File: src/rtl/ins_aligner_pkg.sv
// Shared alignment types and parcel helpers for the fetch/decode boundary.
// Used by the aligner, decoder and fetch logic.
package ins_aligner_pkg;

    localparam int PARCEL_W = 16;

    typedef enum logic [1:0] {
        EMPTY = 2'd0,
        HALF  = 2'd1,
        SKIP  = 2'd2
    } align_state_e;

    function automatic logic is_compressed(
        input logic [PARCEL_W-1:0] parcel
    );
        return parcel[1:0] != 2'b11;
    endfunction

endpackage

File: src/rtl/ins_aligner.sv
// Splits word-aligned fetch words into 16/32-bit instructions,
// re-joining straddling 32-bit instructions across words.
module ins_aligner
    import ins_aligner_pkg::*;
#(
    parameter logic [31:0] RESET_PC = 32'h0000_0000
) (
    input  logic        clk,
    input  logic        rst_n,
    input  logic        fetch_valid,
    input  logic [31:0] fetch_data,
    output logic        fetch_ready,
    input  logic        redirect_valid,
    input  logic [31:0] redirect_pc,
    output logic        ins_valid,
    input  logic        ins_ready,
    output logic [31:0] ins_data,
    output logic [31:0] ins_pc,
    output logic        ins_is_c
);

    localparam logic [31:0] RST_PC = RESET_PC & ~32'h1;
    localparam align_state_e RST_STATE =
        RESET_PC[1] ? SKIP : EMPTY;

    align_state_e state_q, state_d;
    logic [31:0] pc_q, pc_d;
    logic [PARCEL_W-1:0] pend_q, pend_d;
    logic        valid_d;
    logic [31:0] data_d;
    logic [31:0] ipc_d;
    logic        out_free;
    logic        fire;
    logic        pend_c;
    logic [PARCEL_W-1:0] p0, p1;

    assign p0       = fetch_data[15:0];
    assign p1       = fetch_data[31:16];
    assign pend_c   = is_compressed(pend_q);
    assign out_free = !ins_valid || ins_ready;
    // A compressed pending parcel drains without needing a new word.
    assign fetch_ready = out_free && !redirect_valid &&
        (state_q != HALF || !pend_c);
    assign fire = fetch_valid && fetch_ready;

    always_comb begin
        state_d = state_q;
        pc_d    = pc_q;
        pend_d  = pend_q;
        valid_d = ins_valid;
        data_d  = ins_data;
        ipc_d   = ins_pc;
        if (redirect_valid) begin
            valid_d = 1'b0;
            pend_d  = '0;
            pc_d    = redirect_pc & ~32'h1;
            state_d = redirect_pc[1] ? SKIP : EMPTY;
        end else if (out_free) begin
            valid_d = 1'b0;
            unique case (state_q)
                EMPTY: if (fire) begin
                    valid_d = 1'b1;
                    ipc_d   = pc_q;
                    if (is_compressed(p0)) begin
                        data_d  = {16'h0, p0};
                        pend_d  = p1;
                        pc_d    = pc_q + 32'd2;
                        state_d = HALF;
                    end else begin
                        data_d = fetch_data;
                        pc_d   = pc_q + 32'd4;
                    end
                end
                HALF: if (pend_c) begin
                    valid_d = 1'b1;
                    ipc_d   = pc_q;
                    data_d  = {16'h0, pend_q};
                    pc_d    = pc_q + 32'd2;
                    state_d = EMPTY;
                end else if (fire) begin
                    valid_d = 1'b1;
                    ipc_d   = pc_q;
                    data_d  = {p0, pend_q};
                    pend_d  = p1;
                    pc_d    = pc_q + 32'd4;
                end
                SKIP: if (fire) begin
                    pend_d  = p1;
                    state_d = HALF;
                end
                default: state_d = EMPTY;
            endcase
        end
    end

    always_ff @(posedge clk or negedge rst_n) begin
        if (!rst_n) begin
            state_q   <= RST_STATE;
            pc_q      <= RST_PC;
            pend_q    <= '0;
            ins_valid <= 1'b0;
            ins_data  <= '0;
            ins_pc    <= '0;
            ins_is_c  <= 1'b0;
        end else begin
            state_q   <= state_d;
            pc_q      <= pc_d;
            pend_q    <= pend_d;
            ins_valid <= valid_d;
            ins_data  <= data_d;
            ins_pc    <= ipc_d;
            ins_is_c  <= is_compressed(data_d[15:0]);
        end
    end

endmodule

File: config.mk
export PLATFORM = asap7
export DESIGN_NAME = ins_aligner
export DESIGN_NICKNAME = d
export VERILOG_FILES = /design/src/rtl/ins_aligner_pkg.sv /design/src/rtl/ins_aligner.sv
export SDC_FILE = /design/constraint.sdc
export NUM_CORES = 1
export LEC_CHECK = 0
export BUFFER_PORTS_ARGS = -buffer_cell BUFx2_ASAP7_75t_R
export CAP_MARGIN = 5
export CORE_MARGIN = 2.5
export CORE_UTILIZATION = 40
export CORNER = WC
export DETAILED_ROUTE_END_ITERATION = 7
export MAX_ROUTING_LAYER = M5
export PLACE_DENSITY = 0.71
export SLEW_MARGIN = 20
export SYNTH_ARGS = -nofsm -noshare
export SYNTH_HDL_FRONTEND = slang
export SYNTH_SLANG_ARGS = --single-unit
File: constraint.sdc
# times in ps, capacitances in fF
create_clock -name clk -period 715 [get_ports clk]
set_input_delay 107.25 -clock clk [delete_from_list [all_inputs] [get_ports clk]]
set_output_delay 107.25 -clock clk [all_outputs]
set_load 0.5 [all_outputs]
File: asap7_excerpts/config.mk
# From asap7/config.mk (excerpt)
# The design's config.mk overrides what is set with ?=.
export DONT_USE_CELLS          = *x1p*_ASAP7* *xp*_ASAP7*
export DONT_USE_CELLS          += SDF* ICG*
export PLACE_DENSITY ?= 0.60
export MIN_ROUTING_LAYER       ?= M2
export MIN_CLK_ROUTING_LAYER   ?= M4
export MAX_ROUTING_LAYER       ?= M7
File: asap7_excerpts/tech.lef
# From asap7/lef/asap7_tech_1x_201209.lef (excerpt)
LAYER M1
  TYPE ROUTING ;
  DIRECTION VERTICAL ;
  PITCH 0.036 ;
  WIDTH 0.018 ;
END M1
LAYER M2
  TYPE ROUTING ;
  DIRECTION HORIZONTAL ;
  WIDTH 0.018 ;
  PITCH 0.045 0.036 ;
END M2
LAYER M3
  TYPE ROUTING ;
  DIRECTION VERTICAL ;
  PITCH 0.036 ;
  WIDTH 0.018 ;
END M3
LAYER M4
  TYPE ROUTING ;
  DIRECTION HORIZONTAL ;
  PITCH 0.048 ;
  WIDTH 0.024 ;
END M4
LAYER M5
  TYPE ROUTING ;
  DIRECTION VERTICAL ;
  PITCH 0.048 ;
  WIDTH 0.024 ;
END M5
LAYER M6
  TYPE ROUTING ;
  DIRECTION HORIZONTAL ;
  PITCH 0.064 ;
  WIDTH 0.032 ;
END M6
LAYER M7
  TYPE ROUTING ;
  DIRECTION VERTICAL ;
  PITCH 0.064 ;
  WIDTH 0.032 ;
  TYPE ROUTING ;
  DIRECTION VERTICAL ;
END M7
# From asap7/lef/asap7sc7p5t_28_R_1x_220121a.lef (excerpt)
SITE asap7sc7p5t
  CLASS CORE ;
  SIZE 0.054 BY 0.270 ;
END asap7sc7p5t
File: asap7_excerpts/setRC.tcl
# From asap7/setRC.tcl (excerpt)
# Resistance in kohm and capacitance in fF, per um of wire. Final timing uses extracted values instead.
set_layer_rc -layer M2 -resistance 4.62311E-02 -capacitance 1.84542E-01
set_layer_rc -layer M3 -resistance 3.63251E-02 -capacitance 1.53955E-01
set_layer_rc -layer M4 -resistance 2.03083E-02 -capacitance 1.89434E-01
set_layer_rc -layer M5 -resistance 1.93005E-02 -capacitance 1.71593E-01
set_layer_rc -layer M6 -resistance 1.18619E-02 -capacitance 1.76146E-01
set_layer_rc -layer M7 -resistance 1.25311E-02 -capacitance 1.47030E-01
set_wire_rc -signal -resistance 3.23151E-02 -capacitance 1.73323E-01
set_wire_rc -clock -resistance 5.13971E-02 -capacitance 1.44549E-01
File: asap7_excerpts/cells.lib
/* Parts of the Liberty data used for synthesis and timing (excerpt, values as in the source).
   Cells: for some kinds of gate, the type with the most total area after synthesis of the first
   run. It also covers part of the worst setup path after layout of the first run. Delay tables are
   given for some arcs of that path, cut to the rows and columns near its slews and loads. The other
   tables are samples, cut to their first index points. All files have the units and conditions of
   the first. Other cells, attributes and tables are omitted. */
/* asap7/lib/NLDM/asap7sc7p5t_AO_RVT_SS_nldm_211120.lib.gz */
library (asap7sc7p5t_AO_RVT_SS_nldm_211120) {
  delay_model : table_lookup;
  capacitive_load_unit (1,ff);
  leakage_power_unit : "1pW";
  time_unit : "1ps";
  voltage_unit : "1V";
  nom_temperature : 100;
  nom_voltage : 0.63;
  operating_conditions (PVT_0P63V_100C) {
    process : 1;
    temperature : 100;
    voltage : 0.63;
  }
  cell (AO221x1_ASAP7_75t_R) {
    area : 0.1458;
    leakage_power () {
      value : 1552.65;
    }
    pin (Y) {
      direction : output;
      function : "(A1 * A2) + (B1 * B2) + (C)";
      max_capacitance : 46.08;
    }
    pin (A1) {
      direction : input;
      capacitance : 0.437155;
      rise_capacitance : 0.434319;
      fall_capacitance : 0.437155;
    }
    pin (A2) {
      direction : input;
      capacitance : 0.404668;
      rise_capacitance : 0.403759;
      fall_capacitance : 0.404668;
    }
    pin (B1) {
      direction : input;
      capacitance : 0.483656;
      rise_capacitance : 0.483545;
      fall_capacitance : 0.483656;
    }
    pin (B2) {
      direction : input;
      capacitance : 0.451061;
      rise_capacitance : 0.451061;
      fall_capacitance : 0.44697;
    }
    pin (C) {
      direction : input;
      capacitance : 0.447895;
      rise_capacitance : 0.443705;
      fall_capacitance : 0.447895;
    }
  }
}
/* asap7/lib/NLDM/asap7sc7p5t_INVBUF_RVT_SS_nldm_220122.lib.gz */
library (asap7sc7p5t_INVBUF_RVT_SS_nldm_211120) {
  lu_table_template (delay_template_7x7_x1) {
    variable_1 : input_net_transition;
    variable_2 : total_output_net_capacitance;
  }
  cell (BUFx2_ASAP7_75t_R) {
    area : 0.0729;
    pin (Y) {
      direction : output;
      function : "A";
      max_capacitance : 92.16;
      timing () {
        related_pin : "A";
        timing_sense : positive_unate;
        timing_type : combinational;
        cell_fall (delay_template_7x7_x1) {
          index_1 ("10, 20, 40");
          index_2 ("1.44, 2.88, 5.76, 11.52, 23.04");
          values ( \
            "29.3422, 33.9744, 41.8852, 56.3616, 84.4575", \
            "32.9584, 37.607, 45.5072, 60.0092, 88.1342", \
            "39.9892, 44.6455, 52.5143, 66.8659, 94.9252" \
          );
        }
      }
    }
    pin (A) {
      direction : input;
      capacitance : 0.5065;
      rise_capacitance : 0.5065;
      fall_capacitance : 0.506375;
    }
  }
  cell (INVx1_ASAP7_75t_R) {
    area : 0.04374;
    leakage_power () {
      value : 707.158;
    }
    pin (Y) {
      direction : output;
      function : "!A";
      max_capacitance : 46.08;
      timing () {
        related_pin : "A";
        timing_sense : negative_unate;
        timing_type : combinational;
        cell_fall (delay_template_7x7_x1) {
          index_1 ("80, 160, 320");
          index_2 ("0.72, 1.44, 2.88");
          values ( \
            "24.2246, 32.2549, 44.0278", \
            "32.7812, 43.8698, 60.0924", \
            "43.8774, 59.4999, 82.2933" \
          );
        }
      }
    }
    pin (A) {
      direction : input;
      capacitance : 0.578766;
      rise_capacitance : 0.578766;
      fall_capacitance : 0.578112;
    }
  }
}
/* asap7/lib/NLDM/asap7sc7p5t_OA_RVT_SS_nldm_211120.lib.gz */
library (asap7sc7p5t_OA_RVT_SS_nldm_211120) {
  power_lut_template (power_template_7x7_x1) {
    variable_1 : input_transition_time;
    variable_2 : total_output_net_capacitance;
  }
  cell (OA21x2_ASAP7_75t_R) {
    area : 0.10206;
    leakage_power () {
      value : 2495.68;
    }
    pin (Y) {
      direction : output;
      function : "(A1 * B) + (A2 * B)";
      max_capacitance : 92.16;
      internal_power () {
        related_pin : "B";
        when : "(!A1 * A2)";
        rise_power (power_template_7x7_x1) {
          index_1 ("5, 10");
          index_2 ("1.44, 2.88");
          values ( \
            "0.137654, 0.143701", \
            "0.135728, 0.141562" \
          );
        }
      }
    }
    pin (A1) {
      direction : input;
      capacitance : 0.513005;
      rise_capacitance : 0.508331;
      fall_capacitance : 0.513005;
    }
    pin (A2) {
      direction : input;
      capacitance : 0.542924;
      rise_capacitance : 0.542924;
      fall_capacitance : 0.542145;
    }
    pin (B) {
      direction : input;
      capacitance : 0.531608;
      rise_capacitance : 0.531608;
      fall_capacitance : 0.525547;
    }
  }
}
/* asap7/lib/NLDM/asap7sc7p5t_SEQ_RVT_SS_nldm_220123.lib */
library (asap7sc7p5t_SEQ_RVT_SS_nldm_220123) {
  lu_table_template (delay_template_7x7) {
    variable_1 : input_net_transition;
    variable_2 : total_output_net_capacitance;
  }
  power_lut_template (passive_power_template_7x1) {
    variable_1 : input_transition_time;
  }
  cell (DFFASRHQNx1_ASAP7_75t_R) {
    area : 0.37908;
    leakage_power () {
      value : 4004.39;
    }
    pin (QN) {
      direction : output;
      function : "IQN";
      max_capacitance : 46.08;
      timing () {
        related_pin : "CLK";
        timing_sense : non_unate;
        timing_type : rising_edge;
        cell_rise (delay_template_7x7) {
          index_1 ("10, 20, 40, 80");
          index_2 ("2.88, 5.76");
          values ( \
            "98.8772, 121.191", \
            "102.605, 124.919", \
            "109.524, 131.846", \
            "120.426, 142.748" \
          );
        }
      }
    }
    pin (CLK) {
      direction : input;
      capacitance : 0.433982;
      rise_capacitance : 0.433982;
      fall_capacitance : 0.433396;
      internal_power () {
        when : "(!D * !RESETN * !SETN * !QN)";
        rise_power (passive_power_template_7x1) {
          index_1 ("5, 10, 20");
          values ( \
            "0.212268, 0.210696, 0.208206" \
          );
        }
      }
    }
    pin (D) {
      direction : input;
      capacitance : 0.527811;
      rise_capacitance : 0.527811;
      fall_capacitance : 0.521693;
    }
    pin (RESETN) {
      direction : input;
      capacitance : 0.704025;
      rise_capacitance : 0.704025;
      fall_capacitance : 0.701066;
    }
    pin (SETN) {
      direction : input;
      capacitance : 1.02641;
      rise_capacitance : 1.02641;
      fall_capacitance : 1.0259;
    }
    ff (IQN,IQNN) {
      clear : "!SETN";
      clocked_on : "CLK";
      next_state : "!D";
      preset : "!RESETN";
    }
  }
}
/* asap7/lib/NLDM/asap7sc7p5t_SIMPLE_RVT_SS_nldm_211120.lib.gz */
library (asap7sc7p5t_SIMPLE_RVT_SS_nldm_211120) {
  lu_table_template (delay_template_7x7_x1) {
    variable_1 : input_net_transition;
    variable_2 : total_output_net_capacitance;
  }
  cell (AND2x2_ASAP7_75t_R) {
    area : 0.08748;
    pin (Y) {
      direction : output;
      function : "(A * B)";
      max_capacitance : 92.16;
      timing () {
        related_pin : "A";
        timing_sense : positive_unate;
        timing_type : combinational;
        cell_fall (delay_template_7x7_x1) {
          index_1 ("40, 80");
          index_2 ("1.44, 2.88");
          values ( \
            "42.3114, 47.0452", \
            "54.4402, 59.4088" \
          );
        }
      }
    }
    pin (A) {
      direction : input;
      capacitance : 0.447496;
      rise_capacitance : 0.447496;
      fall_capacitance : 0.437154;
    }
    pin (B) {
      direction : input;
      capacitance : 0.490388;
      rise_capacitance : 0.489888;
      fall_capacitance : 0.490388;
    }
  }
  cell (OR3x1_ASAP7_75t_R) {
    area : 0.08748;
    pin (Y) {
      direction : output;
      function : "(A) + (B) + (C)";
      max_capacitance : 46.08;
      timing () {
        related_pin : "A";
        timing_sense : positive_unate;
        timing_type : combinational;
        cell_fall (delay_template_7x7_x1) {
          index_1 ("40, 80");
          index_2 ("0.72, 1.44");
          values ( \
            "48.7704, 54.2611", \
            "58.1873, 64.1409" \
          );
        }
      }
    }
    pin (A) {
      direction : input;
      capacitance : 0.549179;
      rise_capacitance : 0.549179;
      fall_capacitance : 0.548439;
    }
    pin (B) {
      direction : input;
      capacitance : 0.510903;
      rise_capacitance : 0.504309;
      fall_capacitance : 0.510903;
    }
    pin (C) {
      direction : input;
      capacitance : 0.511424;
      rise_capacitance : 0.50249;
      fall_capacitance : 0.511424;
    }
  }
}
Word-level counts from Yosys, hierarchy flattened:

Cells that the tools add are included.

* $add $sub $neg: 2
* equality and inequality tests: 14
* mux-type cells: 37
* bitwise gates (word level): 1
* reductions and logical operators: 18

Operators by type and width (count)
* $mux W32: 12
* $pmux W32 S2: 3
* $mux W16: 6
* $pmux W16 S3: 1
* $add A32 B2 Y32 const B: 1
* $add A32 B3 Y32 const B: 1
* $mux W2: 9
* $ne A3 B3 Y1 const B: 6
* $reduce_and A5 Y1: 3
* $ne A2 B2 Y1 const B: 4
* $pmux W2 S3: 1
* $mux W1: 4
* $ne A4 B4 Y1 const B: 1
* $reduce_and A4 Y1: 1
* $reduce_bool A2 Y1: 2
* $reduce_bool A4 Y1: 1
* $logic_and A1 B1 Y1: 3
* $logic_not A1 Y1: 3
* $reduce_and A3 Y1: 1
* $reduce_bool A3 Y1: 1
* $eq A2 B1 Y1 const B: 1
* $eq A2 B2 Y1 const B: 1
* $logic_not A2 Y1: 1
* $logic_or A1 B1 Y1: 2
* 3 further kinds: 3

* register bits after elaboration: 116
* input bits: 69
* word-level logic and storage cells: 80

Logic depth before layout (Yosys ltp):

Gate-level depths: netlist of the first run.

* depth in word-level cells: 11
* gate-level depth with buffers: 9
* gate-level depth less buffers: 6

Worst setup path after synthesis of the first run:

Ideal clock, no wire load.

* path type: register to register
* from: reg pc_q[10]
* to: reg pc_q[20]
* setup time: 10.6 ps
* data arrival time: 490.1 ps
* required time: 704.4 ps
* path slack: 214.3 ps
* stages on the path, launching flop included: 7
* buffers on the path: 1
* clock period less this slack: 500.7 ps
* cell sequence: DFFASRHQNx1 -> OR5x1 -> OR3x2 -> OR3x1 -> OR5x1 -> OA211x2 -> BUFx6f

* cells in the longest elaborated chain, start to end: 6

Ends and longest elaborated chain
* start, declared: RTL line ins_aligner.sv:27 `logic [31:0] pc_q, pc_d;`
* start signal, assigned: RTL line ins_aligner.sv:107 `pc_q <= pc_d;`
* $add A32 B3 Y32 / $add A32 B2 Y32 (equally long branches)
* $mux W32 (on tied branches): RTL line ins_aligner.sv:80, ins_aligner.sv:64
* $mux W32 (on tied branches): RTL line ins_aligner.sv:74, ins_aligner.sv:61
* $pmux W32 S2 *: RTL line ins_aligner.sv:60 `unique case (state_q)`
* $mux W32 *: RTL line ins_aligner.sv:58 `end else if (out_free) begin`
* $mux W32 *: RTL line ins_aligner.sv:53 `if (redirect_valid) begin`

Mark *: on every way between the ends. The rest lies on a longest branch, timed or not. The select of a mux whose other input is x is not followed.
A chain may end at the register's enable or synchronous reset.

Worst setup path after layout of the first run:

* from: reg state_q[1]
* to: out fetch_ready

* cells in the longest elaborated chain, start to end: 3

Ends and longest elaborated chain
* start, declared: RTL line ins_aligner.sv:26 `align_state_e state_q, state_d;`
* start signal, assigned: RTL line ins_aligner.sv:106 `state_q <= state_d;`
* $ne A2 B1 Y1: RTL line ins_aligner.sv:43 `(state_q != HALF || !pend_c);`
* $logic_or A1 B1 Y1: RTL line ins_aligner.sv:43
* $logic_and A1 B1 Y1: RTL line ins_aligner.sv:42 `assign fetch_ready = out_free && !redirect_valid &&`
* end, declared: RTL line ins_aligner.sv:12 `output logic fetch_ready,`

No other way between the ends.

Cells and area after synthesis of the first run, for the excerpt's cell types:

Instances and area
* DFFASRHQNx1: count 114, area 43.215 sq um
* OA21x2: count 69, area 7.042 sq um
* INVx1: count 116, area 5.074 sq um
* AO221x1: count 34, area 4.957 sq um
* BUFx2: count 49, area 3.572 sq um
* OR3x1: count 18, area 1.575 sq um
* AND2x2: count 15, area 1.312 sq um
* types not in the excerpt (31): count 270, area 27.658 sq um
* all cells: count 685, area 94.406 sq um

Worst setup path after layout of the first run, arc by arc:

Loads are pin plus wire capacitance. Wire resistance can move a delay away from a plain table lookup.

* path type: register to output
* launch clock arrival: 122.7 ps

Arc by arc
* DFFASRHQNx1: timing arc CLK->QN, edges rise->rise, input wire delay 0.0 ps, slew at the input 20.7 ps, fanout 8, load 5.43 fF, cell delay 122.3 ps
* INVx1: timing arc A->Y, edges rise->fall, input wire delay 0.5 ps, slew at the input 99.1 ps, fanout 3, load 2.00 fF, cell delay 40.0 ps
* OR3x1: timing arc A->Y, edges fall->fall, input wire delay 0.1 ps, slew at the input 44.3 ps, fanout 2, load 1.19 fF, cell delay 53.4 ps
* BUFx2: timing arc A->Y, edges fall->fall, input wire delay 0.1 ps, slew at the input 24.8 ps, fanout 17, load 12.93 fF, cell delay 63.6 ps
* AND2x2: timing arc A->Y, edges fall->fall, input wire delay 1.0 ps, slew at the input 76.1 ps, fanout 1, load 0.60 fF, cell delay 50.4 ps
* BUFx2: timing arc A->Y, edges fall->fall, input wire delay 0.0 ps, slew at the input 13.8 ps, fanout 1, load 1.60 fF, cell delay 31.1 ps

* data arrival time: 485.6 ps
* required time: 607.8 ps
* path slack: 122.2 ps

==> results of run 1 <==
[flip-flops by register name (all words and copies together) (netlist names)]
signal,flops
ins_data,32
ins_valid,1
pend_q,16
ins_pc,31
ins_is_c,1
state_q,2
pc_q,31
[area by class of cell]
cell class,count,area share
Timing Repair Buffer,147,0.0993
Tie cell,115,0.0438
Inverter,116,0.0443
Clock buffer,27,0.0429
Sequential cell,114,0.376
Clock inverter,2,0.00140
Tap cell,112,0.0284
Multi-Input combinational cell,398,0.364
[logic make-up (layout without fill, tap and decap cells)]
group / Yosys count / in the layout / share of synthesized area
AOI/OAI and AO/OA: 212 / 212 / 0.259
buffers and inverters: 171 / 292 / 0.0984
DFF: 114 / 114 / 0.458
other: 2 / 115 / 0.000927
and+or+nand+nor: 186 / 186 / 0.184
[cells in the mapped netlist (9+ instances only)]
cell and number:
OR4x1 18, AND3x1 48, AO221x1 34, DFFASRHQNx1 114, BUFx2 49, AOI21x1 10
AO21x1 44, OA211x2 11, OA21x2 69, NAND2x1 50, AOI22x1 9, OR3x1 18
AO22x1 11, INVx1 116, AND2x2 15
[worst max-delay path: cells and delay by family, from the launching register on]
family        cells  cell delay, ps
buf+inv           3             135
flops             1             122
simple gates      2             104
[final timing paths]
kind | start | to | cells past startpoint
max reg2reg | state_q[0]$_DFFE_PN0P_ | pc_q[24]$_DFFE_PN0P_ | 7
max in group asynchronous | rst_n | pend_q[7]$_DFFE_PN0P_ | 5
min reg2reg | ins_pc[30]$_DFFE_PN0P_ | ins_pc[30]$_DFFE_PN0P_ | 1
min in group clk | redirect_pc[11] | pc_q[11]$_DFFE_PN0P_ | 3
max | state_q[1]$_DFFE_PN0P_ | fetch_ready | 5
min | rst_n | ins_data[26]$_DFFE_PN0P_ | 2
[through the flow]
stage	hold slack (ps)	setup slack (ps)	utilization	cells
after floorplan	79.0	214	-	798
after global routing	4.39	98.2	0.497	1031
after global placement	83.5	103	0.472	999
final	11.4	122	0.497	1031
after detailed placement	84.9	105	0.472	999
after CTS	10.1	120	0.494	1028
[power groups by stage]
stage / sequential (µW) / clock [µW] / combinational [µW]
6_report: 198 / 169 / 140
5_1_grt: 200 / 177 / 150
4_1_cts: 198 / 170 / 142
3_5_place_dp: 200 / 0 / 142
3_3_place_gp: 200 / 0 / 141
2_1_floorplan: 194 / 0 / 98.9
[metal layers]
layer,wire (µm),global-route usage
M2,837,0.146
M3,1090,0.126
M4,267,0.0267
M5,202,0.0381
M6,0,-
M7,0,-
[layout by cell type, fill, tap and decap left out, drive strengths merged, types with 9 or more instances in the layout]
master / Yosys / layout
OR4: 21 / 21
INV: 116 / 118
OA21: 69 / 69
AOI22: 9 / 9
NAND2: 50 / 50
AOI21: 10 / 10
OA211: 11 / 11
AND2: 15 / 15
AO221: 34 / 34
AO21: 44 / 44
BUF: 55 / 174
AO22: 11 / 11
AND3: 48 / 48
DFFASRHQN: 114 / 114
OR3: 20 / 20
TIEHI: 1 / 114
==> summary.md, run 1 <==
| Metric | Value |
|---|---|
| Clk sinks | `between 100 and 150` |
| Die Ht | `around 20 µm` |
| Hold_buf cts | `0` |
| IO buf count | `approximately 130` |
| Final instance area | `115 µm²` |
| Most used cell, CP | `BUFx2` |
| Max_cap viols | `0` |
| Comb pwr share | `0.277` |
| CTS root buffer | `BUFx4` |
| 1st-iter DRT viols | `about 250` |
| Routed Antenna Nets | `0` |
| Worst min-delay path category | `in -> async` |
| Setup crit start kind | `register` |
| Final setup violation count | `0` |
| Internal power | `roughly 360 µW` |
| CTS max path bufs | `2` |
| Synthesis-to-layout area growth | `21.7%` |
| Footprint of the multi-input gates | `approximately 42 µm²` |
| Pre-Repair DR Iteration Count | `4` |
| Setup Crit Path Kind | `reg -> out` |
| Yosys reg bits | `around 110` |
| Min Tclk post-route | `around 590 ps` |
| DRC viols | `0` |
| Rel. slew slack | `0.340` |
| Mapped Area | `about 94 µm²` |
| Initial Util | `0.409` |
| Final WL | `2400 µm` |
| Die area | `between 400 and 500 µm²` |
| Synth area leader | `DFFASRHQNx1` |
| FILL cells | `1267` |
| Total CTS buffers | `17` |
| Netlist cell types | `38` |
| Vias in the first global route | `approximately 6400` |
| Crit end category | `output port` |
| Crit Path Max Fanout | `17` |
| Post-CTS sizing | `0` |
| Power share of the sequential group | `0.390` |
| Sw Ratio | `0.284` |
| Total gr overflow | `0` |
| Setup total negative slack | `0 ps` |
| Core region area | `approximately 230 µm²` |
| Io pins | `roughly 140` |
| Slew Limit Fails | `0` |
| Routed wire per std cell | `2.33 µm` |
| Post-synth top area share | `0.458` |
| Largest net degree at the start of global routing | `87` |
| Ys flop type | `DFFASRHQNx1` |
| DP Wirelength | `about 1700 µm` |
| Final period util | `0.829` |
| Cell Area, Placed | `109 µm²` |
| Clock slew at reported path FFs | `21 ps` |
| Ranking of synthesized cells by area | `DFFASRHQNx1, OA21x2, INVx1` |
| Clock power share | `0.333` |
| Share of cells above drive strength 1 | `0.317` |
| Reg area | `roughly 43 µm²` |
| Fmax | `between 1500 and 2000 MHz` |
| Ant. Diodes | `0` |
| CTS tree | `built` |
| Post-CTS setup buffer count | `0` |
| Synth Instances | `~700` |
| # rows | `56` |
| Synth warn | `1` |
| CP Data Arrival Time | `between 400 and 500 ps` |
| Syn Area/Cell | `around 0.14 µm²` |
| Worst Max-Slew Pin Slew | `211 ps` |
| Htree depth | `4` |
| Vias per cell | `7.19` |
| Final Hold Fails | `0` |
| Switching power | `between 100 and 150 µW` |
| Slowest stage delay, CP | `122 ps` |
| Chip width | `20.4 µm` |
| Global-route wire length before repair | `about 3600 µm` |
| Via Count | `7413` |
| CP max stage cell | `DFFASRHQNx1` |
| Outcome | `completed` |
| Worst-Skew Late Latency | `approximately 120 ps` |
| Post-synth ARST share | `1.00` |
| Nets | `a little under 1000` |
| Gr usage total | `0.0890` |
| Cell breakdown of the critical path | `INVx1, OR3x1, BUFx2, AND2x2, BUFx2` |
| Maximum vdd drop | `roughly 1.5 mV` |
| Required time worst endpoint | `just over 600 ps` |
| Post-synthesis sequential area ratio | `0.458` |
| Routability cong. | `0.588` |
| Max Clock Skew | `7.63 ps` |
| Final Total Pwr | `just over 500 µW` |
| R2r setup slk | `150 ps` |
| Power Density | `around 4400 nW/µm²` |
| Lkg Pwr | `approximately 1 µW` |
| RSZ-0062 raised after global routing | `no` |
Power figures use the tool's default switching activity.
==> run 2: changes to the inputs <==
Settings changed: PLACE_DENSITY 0.71 to 0.73.
Clock period 715 ps to 499 ps, I/O delays scaled along.
==> run 2 against run 1 <==
  * Wire length up 1.1%
  * Highest routed layer unchanged
  * Non-clock buffer count up 76
  * Critical path type is now reg -> reg
  * Flip-flop and latch count stayed put
  * Sequential share of layout area decreased by 1.9 points
  * Core utilization grew 2.6 points
  * Sequential power rose by 37%
  * Final area increased by 5.2%
==> summary.md, run 2 (same netlist as run 1, synthesis figures left out) <==
| Metric | Value |
|---|---|
| IO buf count | `roughly 130` |
| Lkg Pwr | `between 1 and 1.5 µW` |
| Slowest stage delay, CP | `between 100 and 150 ps` |
| 1st-iter DRT viols | `approximately 180` |
| Die area | `about 410 µm²` |
| Htree depth | `4` |
| Most flops, register | `ins_data` |
| Utilization after layout | `0.523` |
| Final Non-Filler Cells | `between 1000 and 1500` |
| Max Clock Skew | `a little over 8 ps` |
| Routed wire per std cell | `between 2 and 2.5 µm` |
| Cell breakdown of the critical path | `BUFx2, OR4x1, AO31x2, BUFx2, OR4x1, AOI21x1, OA22x2` |
| Nets | `approximately 1100` |
| Max_cap viols | `0` |
| Top flop regs | `ins_data (32), ins_pc (31), pc_q (31)` |
| Required time worst endpoint | `slightly below 600 ps` |
| Vias in the first global route | `6756` |
| Synthesis-to-layout area growth | `28.1%` |
| Chip width | `~20 µm` |
| Most common cell after layout, fill and taps aside | `BUFx2` |
| Final period util | `0.977` |
| Worst Max-Slew Pin Slew | `~200 ps` |
| Via Count | `about 7700` |
| Routability cong. | `around 0.6` |
| Flip-flop count of the largest register after layout | `32` |
| Crit Path Max Fanout | `9` |
| Placed cell count | `about 1000` |
| Clk sinks | `between 100 and 150` |
| Crit end category | `register` |
| Pre-Repair DR Iteration Count | `4` |
| FILL cells | `1216` |
| Clock slew at reported path FFs | `21 ps` |
| RSZ-0062 raised after global routing | `yes` |
| Commonest non-fill, non-tap cells in the layout | `BUFx2, INVx1, DFFASRHQNx1, TIEHIx1, OA21x2` |
| DRC viols | `0` |
| CTS max path bufs | `2` |
| Io pins | `136` |
| Setup crit start kind | `register` |
| Setup total negative slack | `0 ps` |
| Ant. Diodes | `0` |
| Vias per cell | `6.91` |
| Outcome | `completed` |
| CTS root buffer | `BUFx4` |
| Min Tclk post-route | `487 ps` |
| Total gr overflow | `0` |
| Final WL | `about 2400 µm` |
| Final Total Pwr | `roughly 750 µW` |
| # rows | `between 50 and 60` |
| Largest net degree at the start of global routing | `65` |
| Global-route wire length before repair | `3650 µm` |
| Slew Limit Fails | `0` |
| CP max stage cell | `DFFASRHQNx1` |
| DP Wirelength | `approximately 1800 µm` |
| Final setup violation count | `0` |
| CTS tree | `built` |
| Gr usage total | `0.0904` |
| Die Ht | `between 20 and 25 µm` |
| Total CTS buffers | `17` |
| Rel. slew slack | `0.384` |
| Final Hold Fails | `0` |
| Pre-CTS WS | `15.6 ps` |
| Worst min-delay path category | `in -> reg` |
| Final WS setup | `11.5 ps` |
| Fmax | `around 2100 MHz` |
| Routed Antenna Nets | `0` |
| Initial Util | `0.409` |
| Maximum vdd drop | `2.09 mV` |
| Worst-Skew Late Latency | `between 100 and 150 ps` |
| Share of cells above drive strength 1 | `0.371` |
| CP Data Arrival Time | `576 ps` |
| Setup Crit Path Kind | `reg -> reg` |
| Core region area | `231 µm²` |
| Power Density | `6240 nW/µm²` |
==> run 2: through the flow <==
stage | hold slack, ps | cell area, µm²
final | 7.35 | 121
after global routing | 0.717 | 121
after CTS | 0.0667 | 120
after detailed placement | 84.8 | 113
after global placement | 84.5 | 113
after floorplan | 46.6 | 99.3
==> run 2: final cells by class <==
class,count,area (µm²),share of cell area
inverter,116,5.09,0.0421
clock inverter,5,0.408,0.00338
timing repair buffer,223,17.0,0.140
sequential,114,43.2,0.357
multi-input combinational,398,41.8,0.346
tie,115,5.03,0.0416
clock buffer,27,5.13,0.0424
tap,112,3.27,0.0270
==> run 2: where the power goes <==
group	switching (µW)	internal (µW)	total (µW)	leakage, µW
clock	89.2	168	257	0.110
sequential	18.2	254	272	0.278
combinational	108	116	225	0.733
total	216	538	755	1.12
==> run 2: path summary, 6_finish.rpt <==
| kind | start | to | slack, ps | cells after the start |
|---|---|---|---|---|
| worst max register to register | state_q[0]$_DFFE_PN0P_ | pc_q[18]$_DFFE_PN0P_ | 12 | 7 |
| worst min-delay path | redirect_pc[11] | pc_q[11]$_DFFE_PN0P_ | 7 | 4 |
| min in group asynchronous | rst_n | ins_data[14]$_DFFE_PN0P_ | 10 | 2 |
| worst min register to register | ins_pc[30]$_DFFE_PN0P_ | ins_pc[30]$_DFFE_PN0P_ | 87 | 1 |
| worst max-delay path | state_q[0]$_DFFE_PN0P_ | pc_q[18]$_DFFE_PN0P_ | 12 | 7 |
| max in group asynchronous | rst_n | ins_pc[19]$_DFFE_PN0P_ | 343 | 3 |
==> run 2: timing repair <==
action | CTS | global route
setup buffers | 3 | 3
resized for setup | 0 | 4
hold buffers | 16 | 13
pin swaps | 1 | 2
endpoints found under the hold margin | 77 | 13
setup endpoints to repair | 1 | 3
==> run 2: worst max-delay path, delay by kind of cell, from the launching register on <==
kind                   cells  cell delay [ps]
AO/OA/AOI/OAI              3              123
AND/OR/NAND/NOR            2              130
flip-flops                 1              111
buffers and inverters      2               89
==> run 2: layer usage <==
metal / wire (µm) / vias to the layer above / global-route usage
M2: 842 / 4122 / 0.149
M7: 0 / - / -
M3: 1110 / 546 / 0.129
M1: - / 2864 / -
M5: 212 / 0 / 0.0414
M6: 0 / 0 / -
M4: 260 / 137 / 0.0233
==> run 3: changes to the inputs <==
Settings changed: CELL_PAD_IN_SITES_DETAIL_PLACEMENT set to 2, CELL_PAD_IN_SITES_GLOBAL_PLACEMENT set to 2, CORE_UTILIZATION 40 to 34, PLACE_DENSITY 0.73 to 0.88.
==> run 3 against run 2 <==
  * Via count up 2.0%
  * Final area grew 0.12%
  * Global-route usage rose by 0.34 points
  * Setup slack better by 4.8 ps
  * Register-to-register slack better by 5 ps
  * Sequential share of layout area about the same
  * Power hardly changed
  * Non-clock buffer count decreased by 3
  * Maximum frequency up 1.0%
  * Die area up 13%
  * First-iteration DRC count grew 45%
  * Critical path type unchanged
  * Largest cell class unchanged
==> summary.md, run 3 (same netlist as run 1, synthesis figures left out) <==
| Metric | Value |
|---|---|
| CTS tree | `built` |
| Total CTS buffers | `17` |
| Ant. Diodes | `0` |
| Reg area | `~43 µm²` |
| DRC viols | `0` |
| Initial Util | `0.352` |
| Share of cells above drive strength 1 | `0.371` |
| R2r setup slk | `between 15 and 20 ps` |
| Flip-flop count of the largest register after layout | `32` |
| Most flops, register | `ins_data` |
| Clock slew at reported path FFs | `~22 ps` |
| Top flop regs | `ins_data (32), ins_pc (31), pc_q (31)` |
| Crit Path Max Fanout | `6` |
| Max_cap viols | `0` |
| Power share of the sequential group | `0.362` |
| Min Tclk post-route | `just under 500 ps` |
| Max Clock Skew | `7.65 ps` |
| Routed wire per std cell | `between 2 and 3 µm` |
| Internal power | `about 530 µW` |
| CP Data Arrival Time | `approximately 570 ps` |
| Chip width | `approximately 22 µm` |
| Clk sinks | `about 110` |
| Worst Max-Slew Pin Slew | `between 150 and 200 ps` |
| Required time worst endpoint | `588 ps` |
| RSZ-0062 raised after global routing | `no` |
| Slew Limit Fails | `0` |
| Final setup violation count | `0` |
| Final Total Pwr | `around 750 µW` |
| Lkg Pwr | `1.13 µW` |
| Fmax | `around 2100 MHz` |
| Synthesis-to-layout area growth | `28.3%` |
| FF-to-FF End | `pc_q[31]$_DFFE_PN0P_` |
| Io pins | `approximately 140` |
| IO buf count | `approximately 130` |
| Outcome | `completed` |
| Worst-Skew Late Latency | `124 ps` |
| CP Launch Point | `pc_q[18]$_DFFE_PN0P_` |
| Core region area | `around 270 µm²` |
| Worst setup path end | `pc_q[31]$_DFFE_PN0P_` |
| M2 wire length | `between 1000 and 1500 µm` |
| Commonest non-fill, non-tap cells in the layout | `BUFx2, INVx1, DFFASRHQNx1, TIEHIx1, OA21x2` |
| Crit end category | `register` |
| Final WL | `between 2000 and 3000 µm` |
| Sw Ratio | `0.297` |
| RR Startpoint | `pc_q[18]$_DFFE_PN0P_` |
| Routability cong. | `about 0.58` |
| M4 WL | `215 µm` |
| Worst Hold Launch | `redirect_pc[19]` |
| Maximum vdd drop | `around 2.4 mV` |
| Total gr overflow | `0` |
| FF-to-FF path depth | `6` |
| Vias in the first global route | `between 7000 and 8000` |
| FILL cells | `roughly 1800` |
| DP Wirelength | `between 2000 and 2500 µm` |
| Setup crit start kind | `register` |
| Setup total negative slack | `0 ps` |
| Global-route wire length before repair | `4290 µm` |
| Clock power share | `0.333` |
| Htree depth | `4` |
| M3 wire len | `between 1000 and 1500 µm` |
| Worst Hold Depth | `4` |
| Die area | `about 470 µm²` |
| Setup Crit Path Kind | `reg -> reg` |
| # rows | `60` |
| Comb pwr share | `0.305` |
| Via Count | `a little under 8000` |
| 1st-iter DRT viols | `approximately 270` |
| Final Hold Fails | `0` |
| Worst min-delay path category | `in -> reg` |
| Final period util | `0.967` |
| Routed Antenna Nets | `0` |
| Gr usage total | `0.0939` |
| CTS max path bufs | `2` |
| Final instance area | `between 100 and 150 µm²` |
| Most common cell after layout, fill and taps aside | `BUFx2` |
| Power Density | `between 6000 and 7000 nW/µm²` |
| Die Ht | `21.7 µm` |
| Switching power | `approximately 220 µW` |
| Nets | `between 1000 and 1500` |
| CTS root buffer | `BUFx4` |
| Pre-Repair DR Iteration Count | `4` |
| Footprint of the multi-input gates | `~42 µm²` |
| Vias per cell | `between 7 and 8` |
| Cell Area, Placed | `~110 µm²` |
| Largest net degree at the start of global routing | `about 60` |
| Rel. slew slack | `0.375` |
## run 3: changes by cell type in the layout (fill, tap and decap cells not counted), sizes merged
| cell | previous run | this run |
|---|---|---|
| BUF | 250 | 246 |
| INV | 121 | 122 |
## run 3: worst min-delay path by stage
stage                                   to  slack, ps
floorplan            ins_data[0]$_DFF_PN0_         47
global route          pc_q[11]$_DFFE_PN0P_          1
global placement    ins_pc[30]$_DFFE_PN0P_         84
finish                pc_q[19]$_DFFE_PN0P_          6
CTS                  pend_q[0]$_DFFE_PN0P_        0.5
detailed placement  ins_pc[30]$_DFFE_PN0P_         85
## run 3: worst max-delay path, stage by stage, from the launching register on
cell and delay [ps]:
DFFASRHQNx1 93, OR3x2 64, OR4x1 85, OR4x1 63
OR4x1 69, NAND3x1 30, AND3x1 43
## run 3: through the flow
step	cells	setup WS (ps)	hold WS, ps	util
floorplan	798	0.951	46.6	-
global placement	1050	22.2	84.3	0.422
detailed placement	1050	15.2	85.2	0.422
CTS	1108	3.61	0.519	0.449
global route	1115	1.28	1.06	0.451
finish	1115	16.4	5.54	0.451
## run 3: metal layers
metal	track usage	share of wire	vias up
M7	-	0	-
M6	-	0	0
M5	0.0325	0.060	0
M4	0.0188	0.075	136
M3	0.146	0.49	446
M2	0.154	0.38	4386
M1	-	-	2858
## run 3: layout make-up
class / count / area share
multi-input cells: 398 / 0.345
repair buffers: 220 / 0.141
clock buffers: 26 / 0.0401
flip-flops and latches: 114 / 0.357
clock inverters: 6 / 0.00385
inverters: 116 / 0.0423
tie cells: 115 / 0.0415
well taps: 120 / 0.0289
## run 3: power groups by stage
stage                     clock, µW  combinational, µW  sequential (µW)
after floorplan                   0                142              278
after global placement            0                226              275
after detailed placement          0                229              277
after CTS                       254                234              273
after global routing            263                247              276
final                           252                230              273
## run 3: repair_timing
action / in CTS / in global routing
setup buffers: 2 / 2
resized for setup: 4 / 1
endpoints found under the hold margin: 79 / 6
setup endpoints to repair: 1 / 15
hold buffers: 24 / 5
pin swaps: 1 / 0
